==> src/rtl/ttl_sched_pkg.sv <==
// ttl_sched_pkg: shared types and field positions for the TTL event scheduler.
// An event word is {fire time[127:64], payload[63:0]}; payload bit 0 is the TTL level.
package ttl_sched_pkg;

   typedef enum logic [1:0] {
      ST_IDLE = 2'd0,
      ST_LOAD = 2'd1,
      ST_WAIT = 2'd2,
      ST_FIRE = 2'd3
   } ttl_sched_state_t;

   localparam int TS_MSB      = 127;
   localparam int TS_LSB      = 64;
   localparam int PAYLOAD_MSB = 63;

   typedef logic [127:0] ttl_event_t;

   function automatic logic [63:0] event_ts(input ttl_event_t ev);
      return ev[TS_MSB:TS_LSB];
   endfunction

endpackage

==> src/rtl/ttl_event_fifo.sv <==
// ttl_event_fifo: synchronous event FIFO with occupancy count and flush.
// Head word is read combinationally so the scheduler can evaluate it in the pop cycle.
module ttl_event_fifo
   import ttl_sched_pkg::*;
#(
   parameter int DEPTH = 16,
   localparam int AW = $clog2(DEPTH),
   localparam int CW = AW + 1
) (
   input  logic             clk,
   input  logic             reset,
   input  logic             i_flush,
   input  logic             i_push,
   input  ttl_event_t       i_data,
   input  logic             i_pop,
   output ttl_event_t       o_head,
   output logic [CW-1:0]    o_count,
   output logic             o_full
);

   ttl_event_t       r_mem [DEPTH];
   logic [AW-1:0]    r_wptr;
   logic [AW-1:0]    r_rptr;
   logic [CW-1:0]    r_count;
   logic             w_push;
   logic             w_pop;

   assign w_push  = i_push && !i_flush;
   assign w_pop   = i_pop && !i_flush;
   assign o_head  = r_mem[r_rptr];
   assign o_count = r_count;
   assign o_full  = (r_count == CW'(DEPTH));

   // Storage array; contents need no reset since count gates every read.
   always_ff @(posedge clk) begin
      if (w_push) begin
         r_mem[r_wptr] <= i_data;
      end
   end

   // Pointers wrap naturally because DEPTH is a power of two.
   always_ff @(posedge clk) begin
      if (reset || i_flush) begin
         r_wptr  <= '0;
         r_rptr  <= '0;
         r_count <= '0;
      end else begin
         if (w_push) r_wptr <= r_wptr + AW'(1);
         if (w_pop)  r_rptr <= r_rptr + AW'(1);
         case ({w_push, w_pop})
            2'b10:   r_count <= r_count + CW'(1);
            2'b01:   r_count <= r_count - CW'(1);
            default: r_count <= r_count;
         endcase
      end
   end

endmodule

==> src/rtl/ttl_event_scheduler.sv <==
// ttl_event_scheduler: releases buffered timed events to one TTL channel controller
// exactly when the global timestamp reaches each event's fire time.
// Build option: define TTL_SCHED_LATE_DROP_EN to drop late events; by default a late
// event is fired as soon as possible. Both cases flag late_error and bump late_count.
//
//   state | meaning
//   IDLE  | nothing held, waiting for the FIFO to become non-empty
//   LOAD  | pop head into hold register, decide late / wait
//   WAIT  | holding an event, waiting for timestamp + 1 == hold_ts
//   FIRE  | counter_matched high, gpo_in valid for this single cycle
module ttl_event_scheduler
   import ttl_sched_pkg::*;
#(
   parameter int DEPTH      = 16,
   parameter int LATE_CNT_W = 16
) (
   input  logic                      clk,
   input  logic                      reset,
   input  logic [63:0]               timestamp,
   input  logic                      wr_valid,
   input  logic [127:0]              wr_data,
   output logic                      wr_ready,
   input  logic                      flush,
   input  logic                      override_active,
   output logic [127:0]              gpo_in,
   output logic                      counter_matched,
   output logic [$clog2(DEPTH):0]    fifo_count,
   output logic                      late_error,
   output logic [LATE_CNT_W-1:0]     late_count
);

   localparam int CW = $clog2(DEPTH) + 1;

   ttl_sched_state_t        r_state;
   logic [63:0]             r_hold_ts;
   logic [63:0]             r_hold_payload;
   logic [127:0]            r_gpo_in;
   logic                    r_counter_matched;
   logic                    r_late_error;
   logic [LATE_CNT_W-1:0]   r_late_count;

   ttl_event_t              w_head;
   logic [CW-1:0]           w_count;
   logic                    w_full;
   logic                    w_push;
   logic                    w_pop;
   logic [63:0]             w_ts_next;
   logic                    w_head_late;
   logic                    w_match;
   logic                    w_late_event;

   assign w_push      = wr_valid && !w_full && !flush;
   assign w_pop       = (r_state == ST_LOAD) && !flush;
   assign w_ts_next   = timestamp + 64'd1;
   assign w_head_late = (event_ts(w_head) <= w_ts_next);
   assign w_match     = (r_hold_ts == w_ts_next);
   assign w_late_event = !flush &&
                         (((r_state == ST_LOAD) && w_head_late) ||
                          ((r_state == ST_WAIT) && w_match && override_active));

   assign wr_ready        = !w_full;
   assign fifo_count      = w_count;
   assign gpo_in          = r_gpo_in;
   assign counter_matched = r_counter_matched;
   assign late_error      = r_late_error;
   assign late_count      = r_late_count;

   ttl_event_fifo #(
      .DEPTH (DEPTH)
   ) u_fifo (
      .clk     (clk),
      .reset   (reset),
      .i_flush (flush),
      .i_push  (w_push),
      .i_data  (wr_data),
      .i_pop   (w_pop),
      .o_head  (w_head),
      .o_count (w_count),
      .o_full  (w_full)
   );

   // Scheduling FSM; fire strobe is registered one cycle ahead so it lands on timestamp == hold_ts.
   always_ff @(posedge clk) begin
      if (reset) begin
         r_state           <= ST_IDLE;
         r_hold_ts         <= '0;
         r_hold_payload    <= '0;
         r_gpo_in          <= '0;
         r_counter_matched <= 1'b0;
      end else begin
         r_counter_matched <= 1'b0;
         if (flush) begin
            r_state        <= ST_IDLE;
            r_hold_ts      <= '0;
            r_hold_payload <= '0;
         end else begin
            case (r_state)
               ST_IDLE: begin
                  if (w_count != '0) r_state <= ST_LOAD;
               end
               ST_LOAD: begin
                  r_hold_ts      <= event_ts(w_head);
                  r_hold_payload <= w_head[PAYLOAD_MSB:0];
                  if (w_head_late) begin
`ifdef TTL_SCHED_LATE_DROP_EN
                     // count still includes the entry being popped
                     r_state <= (w_count >= CW'(2)) ? ST_LOAD : ST_IDLE;
`else
                     r_state           <= ST_FIRE;
                     r_counter_matched <= 1'b1;
                     r_gpo_in          <= w_head;
`endif
                  end else begin
                     r_state <= ST_WAIT;
                  end
               end
               ST_WAIT: begin
                  if (w_match) begin
                     if (override_active) begin
                        r_state <= (w_count != '0) ? ST_LOAD : ST_IDLE;
                     end else begin
                        r_state           <= ST_FIRE;
                        r_counter_matched <= 1'b1;
                        r_gpo_in          <= {r_hold_ts, r_hold_payload};
                     end
                  end
               end
               ST_FIRE: begin
                  r_state <= (w_count != '0) ? ST_LOAD : ST_IDLE;
               end
               default: r_state <= ST_IDLE;
            endcase
         end
      end
   end

   // Late-event pulse and saturating count; only reset clears the count.
   always_ff @(posedge clk) begin
      if (reset) begin
         r_late_error <= 1'b0;
         r_late_count <= '0;
      end else begin
         r_late_error <= w_late_event;
         if (w_late_event && (r_late_count != '1)) begin
            r_late_count <= r_late_count + LATE_CNT_W'(1);
         end
      end
   end

endmodule
==> config.mk <==
export PLATFORM = asap7
export DESIGN_NAME = ttl_event_scheduler
export DESIGN_NICKNAME = d
export VERILOG_FILES = /design/src/rtl/ttl_sched_pkg.sv /design/src/rtl/ttl_event_fifo.sv /design/src/rtl/ttl_event_scheduler.sv
export SDC_FILE = /design/constraint.sdc
export NUM_CORES = 2
export LEC_CHECK = 0
export ABC_CLOCK_PERIOD_IN_PS = 1010
export BUFFER_PORTS_ARGS = -buffer_cell BUFx2_ASAP7_75t_R
export CORE_MARGIN = 1
export CORE_UTILIZATION = 40
export CORNER = WC
export DETAILED_ROUTE_END_ITERATION = 12
export PLACE_DENSITY_LB_ADDON = 0.05
export SLEW_MARGIN = 30
export SYNTH_ARGS = -nofsm -noshare
export SYNTH_HDL_FRONTEND = slang
export SYNTH_SLANG_ARGS = --single-unit
==> constraint.sdc <==
# times in ps, capacitances in fF
create_clock -name clk -period 1010 [get_ports clk]
set_input_delay 50.5 -clock clk [delete_from_list [all_inputs] [get_ports clk]]
set_output_delay 50.5 -clock clk [all_outputs]
set_load 5 [all_outputs]
==> asap7_excerpts/config.mk <==
# Excerpt of asap7/config.mk
# A value set with ?= is a default, which the design's own settings replace.
export DONT_USE_CELLS          = *x1p*_ASAP7* *xp*_ASAP7*
export DONT_USE_CELLS          += SDF* ICG*
export PLACE_DENSITY ?= 0.60
export MIN_ROUTING_LAYER       ?= M2
export MIN_CLK_ROUTING_LAYER   ?= M4
export MAX_ROUTING_LAYER       ?= M7
==> asap7_excerpts/tech.lef <==
# Excerpt of asap7/lef/asap7_tech_1x_201209.lef
LAYER M2
  TYPE ROUTING ;
  DIRECTION HORIZONTAL ;
  WIDTH 0.018 ;
  PITCH 0.045 0.036 ;
END M2
LAYER M3
  TYPE ROUTING ;
  DIRECTION VERTICAL ;
  PITCH 0.036 ;
  WIDTH 0.018 ;
END M3
LAYER M4
  TYPE ROUTING ;
  DIRECTION HORIZONTAL ;
  PITCH 0.048 ;
  WIDTH 0.024 ;
END M4
LAYER M5
  TYPE ROUTING ;
  DIRECTION VERTICAL ;
  PITCH 0.048 ;
  WIDTH 0.024 ;
END M5
LAYER M6
  TYPE ROUTING ;
  DIRECTION HORIZONTAL ;
  PITCH 0.064 ;
  WIDTH 0.032 ;
END M6
LAYER M7
  TYPE ROUTING ;
  DIRECTION VERTICAL ;
  PITCH 0.064 ;
  WIDTH 0.032 ;
  TYPE ROUTING ;
  DIRECTION VERTICAL ;
END M7
# Excerpt of asap7/lef/asap7sc7p5t_28_R_1x_220121a.lef
SITE asap7sc7p5t
  CLASS CORE ;
  SIZE 0.054 BY 0.270 ;
END asap7sc7p5t
==> asap7_excerpts/setRC.tcl <==
# Excerpt of asap7/setRC.tcl
# kohm/um and fF/um, for estimates until the routed wires are extracted.
set_layer_rc -layer M2 -resistance 4.62311E-02 -capacitance 1.84542E-01
set_layer_rc -layer M3 -resistance 3.63251E-02 -capacitance 1.53955E-01
set_layer_rc -layer M4 -resistance 2.03083E-02 -capacitance 1.89434E-01
set_layer_rc -layer M5 -resistance 1.93005E-02 -capacitance 1.71593E-01
set_layer_rc -layer M6 -resistance 1.18619E-02 -capacitance 1.76146E-01
set_layer_rc -layer M7 -resistance 1.25311E-02 -capacitance 1.47030E-01
set_wire_rc -signal -resistance 3.23151E-02 -capacitance 1.73323E-01
set_wire_rc -clock -resistance 5.13971E-02 -capacitance 1.44549E-01
==> asap7_excerpts/cells.lib <==
/* Excerpt of the cell library that the flow read, with its values unchanged. It holds, for a
   selection of cell families, the type with the most instances after synthesis. It also covers part
   of the worst setup path after synthesis. Delay tables are given for some arcs of that path, cut
   to the rows and columns near its slews and loads. All files have the units and conditions of the
   first. Everything else is left out. */
/* asap7/lib/NLDM/asap7sc7p5t_AO_RVT_SS_nldm_211120.lib.gz */
library (asap7sc7p5t_AO_RVT_SS_nldm_211120) {
  delay_model : table_lookup;
  capacitive_load_unit (1,ff);
  leakage_power_unit : "1pW";
  time_unit : "1ps";
  voltage_unit : "1V";
  nom_temperature : 100;
  nom_voltage : 0.63;
  operating_conditions (PVT_0P63V_100C) {
    process : 1;
    temperature : 100;
    voltage : 0.63;
  }
  cell (AO21x1_ASAP7_75t_R) {
    area : 0.08748;
    leakage_power () {
      value : 1595.57;
    }
    pin (Y) {
      direction : output;
      function : "(A1 * A2) + (B)";
    }
    pin (A1) {
      direction : input;
      capacitance : 0.514506;
    }
    pin (A2) {
      direction : input;
      capacitance : 0.528252;
    }
    pin (B) {
      direction : input;
      capacitance : 0.529141;
    }
  }
}
/* asap7/lib/NLDM/asap7sc7p5t_INVBUF_RVT_SS_nldm_220122.lib.gz */
library (asap7sc7p5t_INVBUF_RVT_SS_nldm_211120) {
  lu_table_template (delay_template_7x7_x1) {
    variable_1 : input_net_transition;
    variable_2 : total_output_net_capacitance;
  }
  cell (BUFx2_ASAP7_75t_R) {
    area : 0.0729;
    leakage_power () {
      value : 1885.9;
    }
    pin (Y) {
      direction : output;
      function : "A";
    }
    pin (A) {
      direction : input;
      capacitance : 0.5065;
    }
  }
  cell (BUFx3_ASAP7_75t_R) {
    area : 0.08748;
    pin (Y) {
      direction : output;
      function : "A";
      timing () {
        related_pin : "A";
        timing_sense : positive_unate;
        timing_type : combinational;
        cell_rise (delay_template_7x7_x1) {
          index_1 ("5, 10, 20");
          index_2 ("1.44, 2.88");
          values ( \
            "21.6123, 25.3873", \
            "23.3848, 27.1437", \
            "27.1431, 30.8771" \
          );
        }
      }
    }
    pin (A) {
      direction : input;
      capacitance : 0.587707;
    }
  }
}
/* asap7/lib/NLDM/asap7sc7p5t_SEQ_RVT_SS_nldm_220123.lib */
library (asap7sc7p5t_SEQ_RVT_SS_nldm_220123) {
  cell (DFFHQNx1_ASAP7_75t_R) {
    area : 0.2916;
    leakage_power () {
      value : 3148.24;
    }
    pin (QN) {
      direction : output;
      function : "IQN";
    }
    pin (CLK) {
      direction : input;
      capacitance : 0.446638;
    }
    pin (D) {
      direction : input;
      capacitance : 0.524726;
    }
    ff (IQN,IQNN) {
      clocked_on : "CLK";
      next_state : "!D";
    }
  }
}
/* asap7/lib/NLDM/asap7sc7p5t_SIMPLE_RVT_SS_nldm_211120.lib.gz */
library (asap7sc7p5t_SIMPLE_RVT_SS_nldm_211120) {
  lu_table_template (delay_template_7x7_x1) {
    variable_1 : input_net_transition;
    variable_2 : total_output_net_capacitance;
  }
  cell (AND3x1_ASAP7_75t_R) {
    area : 0.08748;
    pin (Y) {
      direction : output;
      function : "(A * B * C)";
      timing () {
        related_pin : "B";
        timing_sense : positive_unate;
        timing_type : combinational;
        cell_fall (delay_template_7x7_x1) {
          index_1 ("5, 10, 20, 40");
          index_2 ("1.44, 2.88");
          values ( \
            "25.2997, 32.601", \
            "27.0457, 34.3671", \
            "30.712, 38.0448", \
            "37.0478, 44.3985" \
          );
        }
      }
    }
    pin (A) {
      direction : input;
      capacitance : 0.548668;
    }
    pin (B) {
      direction : input;
      capacitance : 0.511133;
    }
    pin (C) {
      direction : input;
      capacitance : 0.510343;
    }
  }
  cell (NOR2x1_ASAP7_75t_R) {
    area : 0.08748;
    leakage_power () {
      value : 1352.53;
    }
    pin (Y) {
      direction : output;
      function : "(!A * !B)";
      timing () {
        related_pin : "B";
        timing_sense : negative_unate;
        timing_type : combinational;
        cell_fall (delay_template_7x7_x1) {
          index_1 ("20, 40");
          index_2 ("0.72, 1.44");
          values ( \
            "15.4593, 19.281", \
            "20.5977, 25.8017" \
          );
        }
      }
    }
    pin (A) {
      direction : input;
      capacitance : 0.940205;
    }
    pin (B) {
      direction : input;
      capacitance : 0.955654;
    }
  }
  cell (OR4x1_ASAP7_75t_R) {
    area : 0.10206;
    pin (Y) {
      direction : output;
      function : "(A) + (B) + (C) + (D)";
      timing () {
        related_pin : "B";
        timing_sense : positive_unate;
        timing_type : combinational;
        cell_fall (delay_template_7x7_x1) {
          index_1 ("5, 10, 20, 40");
          index_2 ("1.44, 2.88");
          values ( \
            "59.8954, 70.001", \
            "60.7786, 70.8689", \
            "62.5703, 72.6589", \
            "66.5584, 76.6712" \
          );
        }
      }
    }
    pin (A) {
      direction : input;
      capacitance : 0.553988;
    }
    pin (B) {
      direction : input;
      capacitance : 0.50988;
    }
    pin (C) {
      direction : input;
      capacitance : 0.505853;
    }
    pin (D) {
      direction : input;
      capacitance : 0.524946;
    }
  }
}
Word level (Yosys, flattened, before mapping):

Memory sizes are Yosys's and may differ from the RTL's. A register that Yosys moved wholly into a read port is not among the register bits.
Index checks and enable logic that the tools add are counted.

* equal/unequal tests: 12
* $add $sub $neg: 6
* bitwise logic cells: 1
* reductions and logical operators: 21
* multiplexer cells: 19
* $lt $le $gt $ge: 1

Operators with widths (number)
* two-way mux 128 bit: 3
* one-hot mux 128 bit (2 select lines): 1
* adder 64 x 1 -> 64 bit, second input constant: 1
* equality test 64 bit: 1
* <= comparator 64 bit: 1
* adder 16 x 1 -> 16 bit, second input constant: 1
* inequality test 16 bit, second input constant: 1
* logical AND 1 bit: 10
* one-hot mux 5 bit (2 select lines): 1
* adder 4 x 1 -> 4 bit, second input constant: 2
* two-way mux 4 bit: 2
* inequality test 2 bit, second input constant: 4
* one-hot mux 2 bit (4 select lines): 1
* two-way mux 1 bit: 7
* equality test 2 bit, second input constant: 3
* two-way mux 2 bit: 3
* adder 5 x 1 -> 5 bit, second input constant: 1
* equality test 5 bit, second input constant: 1
* AND reduction 5 bit: 1
* nonzero test 5 bit: 1
* subtractor 5 x 1 -> 5 bit, second input constant: 1
* equality test 2 x 1 -> 1 bit, second input constant: 2
* nonzero test 2 bit: 2
* logical NOT 1 bit: 2
* 6 further kinds: 7

* RAM bits: 2048
* register bits after elaboration: 289
* input bits: 197
* output and inout port bits: 152
* word-level logic and storage cells: 71
* memories: 1

Memory list
* u_fifo.r_mem: depth 16, bits a word 128, rd ports 1, clocked after Yosys merged registers in 1, wr ports 1, RTL line ttl_event_fifo.sv:21 `ttl_event_t r_mem [DEPTH];`

Logic depth before layout (Yosys ltp):

* depth after elaboration: 7
* depth in mapped cells: 23
* depth with buffers taken out: 14

By module:

From an unflattened synthesis, not the netlist that was laid out.

* cell total of the unflattened synthesis: 13068
* area total of the unflattened synthesis: 1641.285 sq um

Modules (own cells, without submodules)
* ttl_event_fifo: cells each 10653, times used 1, area each 1353.461 sq um
* ttl_event_scheduler: cells each 2415, times used 1, area each 287.824 sq um

Least setup slack after synthesis:

Ideal clock, no wire load.

* path kind: reg-to-reg
* start: register (tool-made name)
* end: register r_gpo_in[52] (netlist: gpo_in[52])
* path buffers: 8
* slack: 59.6 ps
* cell stages (with the launch flop): 22
* setup time: 27.3 ps
* clock period less this slack: 950.4 ps
* arrival time: 923.1 ps
* path through: DFFHQNx1 > BUFx3 > BUFx3 > BUFx3 > BUFx2 > OA211x2 > OR3x1 > AND3x1 > OA21x2 > OR4x1 > OR4x1 > NOR3x1 > AND5x1 > AND5x2 > NOR2x1 > AO21x1 > BUFx6f > BUFx12f > BUFx12f > NAND2x1 > OA211x2 > BUFx3

RTL lines
* end signal: assignment: RTL line ttl_event_scheduler.sv:111 `r_gpo_in <= w_head;`
* end signal: assignment: RTL line ttl_event_scheduler.sv:124 `r_gpo_in <= {r_hold_ts, r_hold_payload};`
* end: declaration: RTL line ttl_event_scheduler.sv:37 `logic [127:0] r_gpo_in;`

Use of the excerpt's cells after synthesis:

Cells by type
* AO21x1: number 2659, total area 232.609 sq um
* DFFHQNx1: number 2341, total area 682.636 sq um
* NOR2x1: number 2203, total area 192.718 sq um
* BUFx2: number 1220, total area 88.938 sq um
* AND3x1: number 205, total area 17.933 sq um
* BUFx3: number 140, total area 12.247 sq um
* OR4x1: number 28, total area 2.858 sq um
* types not in the excerpt (40): number 4308, total area 402.058 sq um
* total: number 13104, total area 1631.998 sq um

Cell delays on the worst setup path before layout:

Ideal clock, no wire load.

* path kind: reg-to-reg
* clock arrival at the launching flip-flop: 0.0 ps

Arcs
* DFFHQNx1: timing arc CLK -> QN, edges rise -> fall, slew at the input 0.0 ps, fanout 1, load 0.59 fF, arc delay 65.6 ps
* BUFx3: timing arc A -> Y, edges fall -> fall, slew at the input 28.9 ps, fanout 6, load 3.19 fF, arc delay 37.2 ps
* BUFx3: timing arc A -> Y, edges fall -> fall, slew at the input 18.5 ps, fanout 10, load 5.31 fF, arc delay 37.7 ps
* BUFx3: timing arc A -> Y, edges fall -> fall, slew at the input 25.0 ps, fanout 10, load 5.06 fF, arc delay 39.5 ps
* BUFx2: timing arc A -> Y, edges fall -> fall, slew at the input 24.3 ps, fanout 10, load 6.16 fF, arc delay 48.0 ps
* OA211x2: timing arc A2 -> Y, edges fall -> fall, slew at the input 37.5 ps, fanout 1, load 0.51 fF, arc delay 53.6 ps
* OR3x1: timing arc C -> Y, edges fall -> fall, slew at the input 19.7 ps, fanout 1, load 0.50 fF, arc delay 44.6 ps
* AND3x1: timing arc B -> Y, edges fall -> fall, slew at the input 16.8 ps, fanout 3, load 2.18 fF, arc delay 33.3 ps
* OA21x2: timing arc A2 -> Y, edges fall -> fall, slew at the input 26.5 ps, fanout 2, load 1.06 fF, arc delay 40.9 ps
* OR4x1: timing arc B -> Y, edges fall -> fall, slew at the input 16.0 ps, fanout 2, load 1.46 fF, arc delay 62.0 ps
* OR4x1: timing arc B -> Y, edges fall -> fall, slew at the input 30.3 ps, fanout 2, load 2.19 fF, arc delay 69.9 ps
* NOR3x1: timing arc A -> Y, edges fall -> rise, slew at the input 37.4 ps, fanout 2, load 0.92 fF, arc delay 22.4 ps
* AND5x1: timing arc D -> Y, edges rise -> rise, slew at the input 31.4 ps, fanout 2, load 1.31 fF, arc delay 67.2 ps
* AND5x2: timing arc D -> Y, edges rise -> rise, slew at the input 33.6 ps, fanout 4, load 2.36 fF, arc delay 67.8 ps
* NOR2x1: timing arc B -> Y, edges rise -> fall, slew at the input 32.4 ps, fanout 1, load 0.53 fF, arc delay 17.4 ps
* AO21x1: timing arc A2 -> Y, edges fall -> fall, slew at the input 30.4 ps, fanout 1, load 1.12 fF, arc delay 38.2 ps
* BUFx6f: timing arc A -> Y, edges fall -> fall, slew at the input 19.1 ps, fanout 4, load 4.92 fF, arc delay 30.9 ps
* BUFx12f: timing arc A -> Y, edges fall -> fall, slew at the input 15.6 ps, fanout 10, load 21.75 fF, arc delay 36.2 ps
* BUFx12f: timing arc A -> Y, edges fall -> fall, slew at the input 26.9 ps, fanout 10, load 9.24 fF, arc delay 33.6 ps
* NAND2x1: timing arc B -> Y, edges fall -> rise, slew at the input 16.1 ps, fanout 1, load 0.36 fF, arc delay 13.8 ps
* OA211x2: timing arc B -> Y, edges rise -> rise, slew at the input 23.3 ps, fanout 1, load 0.59 fF, arc delay 39.9 ps
* BUFx3: timing arc A -> Y, edges rise -> rise, slew at the input 17.0 ps, fanout 1, load 0.52 fF, arc delay 23.6 ps

* arrival time: 923.1 ps
* required time: 982.7 ps
* slack: 59.5 ps

==> key figures <==
Synthesis
  – Ys Warns: 1
  – Synth cell count leaders: AO21x1, DFFHQNx1, NOR2x1
  – Synthesized area: 1630 um2
  – Compound-cell area share of the yosys netlist: 0.245
  – Post-synth top area share: 0.418
  – Mapped Cells: 13100
  – Syn nets: 13300
  – FF+latch count, synth: 2341
  – Most used flip-flop cell after synthesis: DFFHQNx1
  – Adder-Cell Fraction of Synth Area: 0.00218
  – Post-synth ARST share: 0
  – Sequential area share after synthesis: 0.418
  – Area contributors post-synth: DFFHQNx1, AO21x1, NOR2x1
  – Main combinational cell family by area after synthesis: compound AO/OA/AOI/OAI gates
  – Yosys top cell by area: DFFHQNx1
  – Xor/xnor share of the synthesized area: 0.0143
  – Distinct cells, synth: 47
  – Simple-gate portion of the synthesized area: 0.233
  – Avg Inst Size Synth: 0.125 um2
  – Top-count cell post-synth: AO21x1

Die
  – Ports: 349
  – Die Ht: 65.9 um
  – Cell Rows: 236
  – Core ar.: 4070 um2
  – Die W: 65.9 um
  – Initial Utilization: 0.401
  – Full die area: 4340 um2

Global route
  – Pin count of the biggest net entering global routing: 82
  – Vias in the first global route: 101000
  – GRT Overall Usage: 0.123
  – GRT overflow: 0
  – Global-route wire length before repair: 65.3 mm

Power and ir drop
  – Sw Share: 0.224
  – Clock power share: 0.427
  – Pwr dens: 2890 nW/um2
  – Peak supply drop: 2020 uV
  – Psw: 1.16 mW
  – Leak: 24700 nW
  – Sequential Power Share: 0.458
  – Power Internal: 3.98 mW
  – Logic pwr share: 0.115

Clock tree
  – H-tree lvl count: 4
  – Worst-path clk slew: 21 ps
  – CTS tree: built
  – Number of clock sinks: 2341
  – Worst-skew pair later-pin latency: 173 ps
  – Clock buffer count from CTS: 148
  – CTS Buffer Depth: 4
  – Root Driver: BUFx16f

Place
  – Place WS: -53.9 ps
  – DP HPWL: 30.2 mm
  – Port bufs: 348
  – Routability cong.: 0.600

Final layout
  – Layout cell share with drive strength beyond 1: 0.275
  – N_diodes: 0
  – Synthesis-to-layout area growth: 9.45%
  – Nets: 13700
  – Final Core Density: 0.439

Hold path
  – HP Start: reset
  – Hold path depth: 6
  – Hold Path End: late_count[4]
  – Min-delay worst type: input port to flop

Timing
  – Post-layout min period: 1045 ps
  – Unrepaired setup endpoints after global routing: yes
  – Clock skew: 17.7 ps
  – Max-slew headroom: 0.298
  – Pins Over Slew Limit: 0
  – Worst Setup Slack, final: -35.2 ps
  – # setup viols final: 142
  – Slew @ Worst Pin: 225 ps
  – WHS: 19.6 ps
  – Fmax achieved: 957 MHz
  – Period utilization: 1.03
  – Final Hold Fails: 0

Detailed routing
  – Drt pass-1 iters: 4
  – Antenna viol nets, final: 0
  – Drt wl/cell: 3.23 um
  – Drt total wl: 46.3 mm
  – DRC: 0
  – Detailed-route via count: 115000
  – Drt via density: 8.02
  – 1st-iter DRT viols: 2749

Worst setup path
  – WS Path Type: flop to flop
  – Flop2flop setup slack: -35 ps
  – Max FO, Critical Path: 33
  – Worst Path Required: 1155 ps
  – CP Capture Type: flop
  – CP Launch Type: flop
  – R2r worst-path depth: 17
  – Reg2reg end: gpo_in[5]
  – Worst EP arrival: 1190 ps

Run status
  – Outcome: finished with violations
  – Failing checks: setup timing

Job
  – Max-cap violations: 0
timing repair:
item	in CTS	in global routing
gates cloned	1	6
hold endpoints to repair	2081	0
hold buffers	575	0
setup buffers	7	19
resized for setup	82	65
pin swaps	4	10
setup endpoints to repair	143	145
cell usage in the layout (no fill, tap or decap), types with 198 or more instances in the layout:
| master | instances |
|---|---|
| AO21x1 | 2647 |
| DFFHQNx1 | 2337 |
| NOR2x1 | 2203 |
| BUFx2 | 1254 |
| OA211x2 | 1041 |
| NAND2x1 | 999 |
| INVx1 | 849 |
| AND2x2 | 294 |
| OR3x1 | 263 |
| AND3x1 | 198 |
power by group through the flow:
stage	clock [mW]	combinational, mW	sequential, mW
floorplan	0	0.428	2.43
global placement	0	0.550	2.43
detailed placement	0	0.553	2.43
CTS	2.23	0.590	2.37
global route	2.29	0.620	2.37
finish	2.20	0.592	2.37
worst max path at each step:
stage                     start         end  slack [ps]  cells past startpoint
after floorplan            flop  gpo_in[52]          60                     21
after global placement     flop  gpo_in[92]         -55                     19
after detailed placement   flop  gpo_in[93]         -54                     19
after CTS                  flop  gpo_in[83]         -18                     19
after global routing       flop  gpo_in[88]         -47                     20
final                      flop   gpo_in[5]         -35                     17
critical path, stage by stage, from the launching register on:
cell and delay (ps):
DFFHQNx3 124, BUFx12f 46, BUFx10 53, OA211x2 60
OA33x2 61, AND2x2 53, AND3x1 40, OR4x1 60
OR4x1 72, NOR3x1 33, AND5x2 74, AND5x2 67
NOR2x1 17, AO21x2 69, BUFx12f 43, BUFx12f 42
NAND2x1 20, OA211x2 42
cell type report:
cell class / instances / area (um2)
multi-input combinational: 8527 / 807
tap: 710 / 20.7
clock buffer: 228 / 78.8
clock inverter: 34 / 4.64
fill: 20200 / 2280
inverter: 854 / 37.6
timing repair buffer: 1641 / 154
timing repair inverter: 1 / 0.0875
sequential: 2341 / 683
through the flow:
| stage | power, mW | cells | cell area, um2 | TNS (ps) |
|---|---|---|---|---|
| 6_report | 5.16 | 14300 | 1790 | -3570 |
| 3_5_place_dp | 2.99 | 13400 | 1640 | -5749 |
| 5_1_grt | 5.28 | 14300 | 1790 | -5475 |
| 2_1_floorplan | 2.86 | 13100 | 1630 | 0 |
| 3_3_place_gp | 2.98 | 13400 | 1630 | -5919 |
| 4_1_cts | 5.18 | 14300 | 1770 | -1576 |
per-layer routing:
layer | share of wire | wire length, um | vias to the layer above | track usage
M2 | 0.40 | 18600 | 65500 | 0.282
M3 | 0.52 | 24200 | 4805 | 0.276
M7 | 0 | 0 | - | 0
M1 | - | - | 44100 | -
M4 | 0.055 | 2530 | 630 | 0.0163
M5 | 0.020 | 916 | 2 | 0.0167
M6 | 0.000043 | 2 | 0 | 0
flip-flops by register name, summed over array words and instances (netlist names), named ones only:
signal	count
u_fifo.r_mem	2048
r_hold_ts	64
r_hold_payload	64
u_fifo.o_count	5
gpo_in	128
u_fifo.r_rptr	4
r_state	2
late_count	16
late_error	1
counter_matched	1
u_fifo.r_wptr	4
kinds of logic after synthesis:
family	Yosys count
adders and majority gates	26
and+or+nand+nor	4302
AOI/OAI and AO/OA	4053
DFF	2341
buffers and inverters	2236
xor gates and xnor gates	146
(Power assumes the default switching activity.)
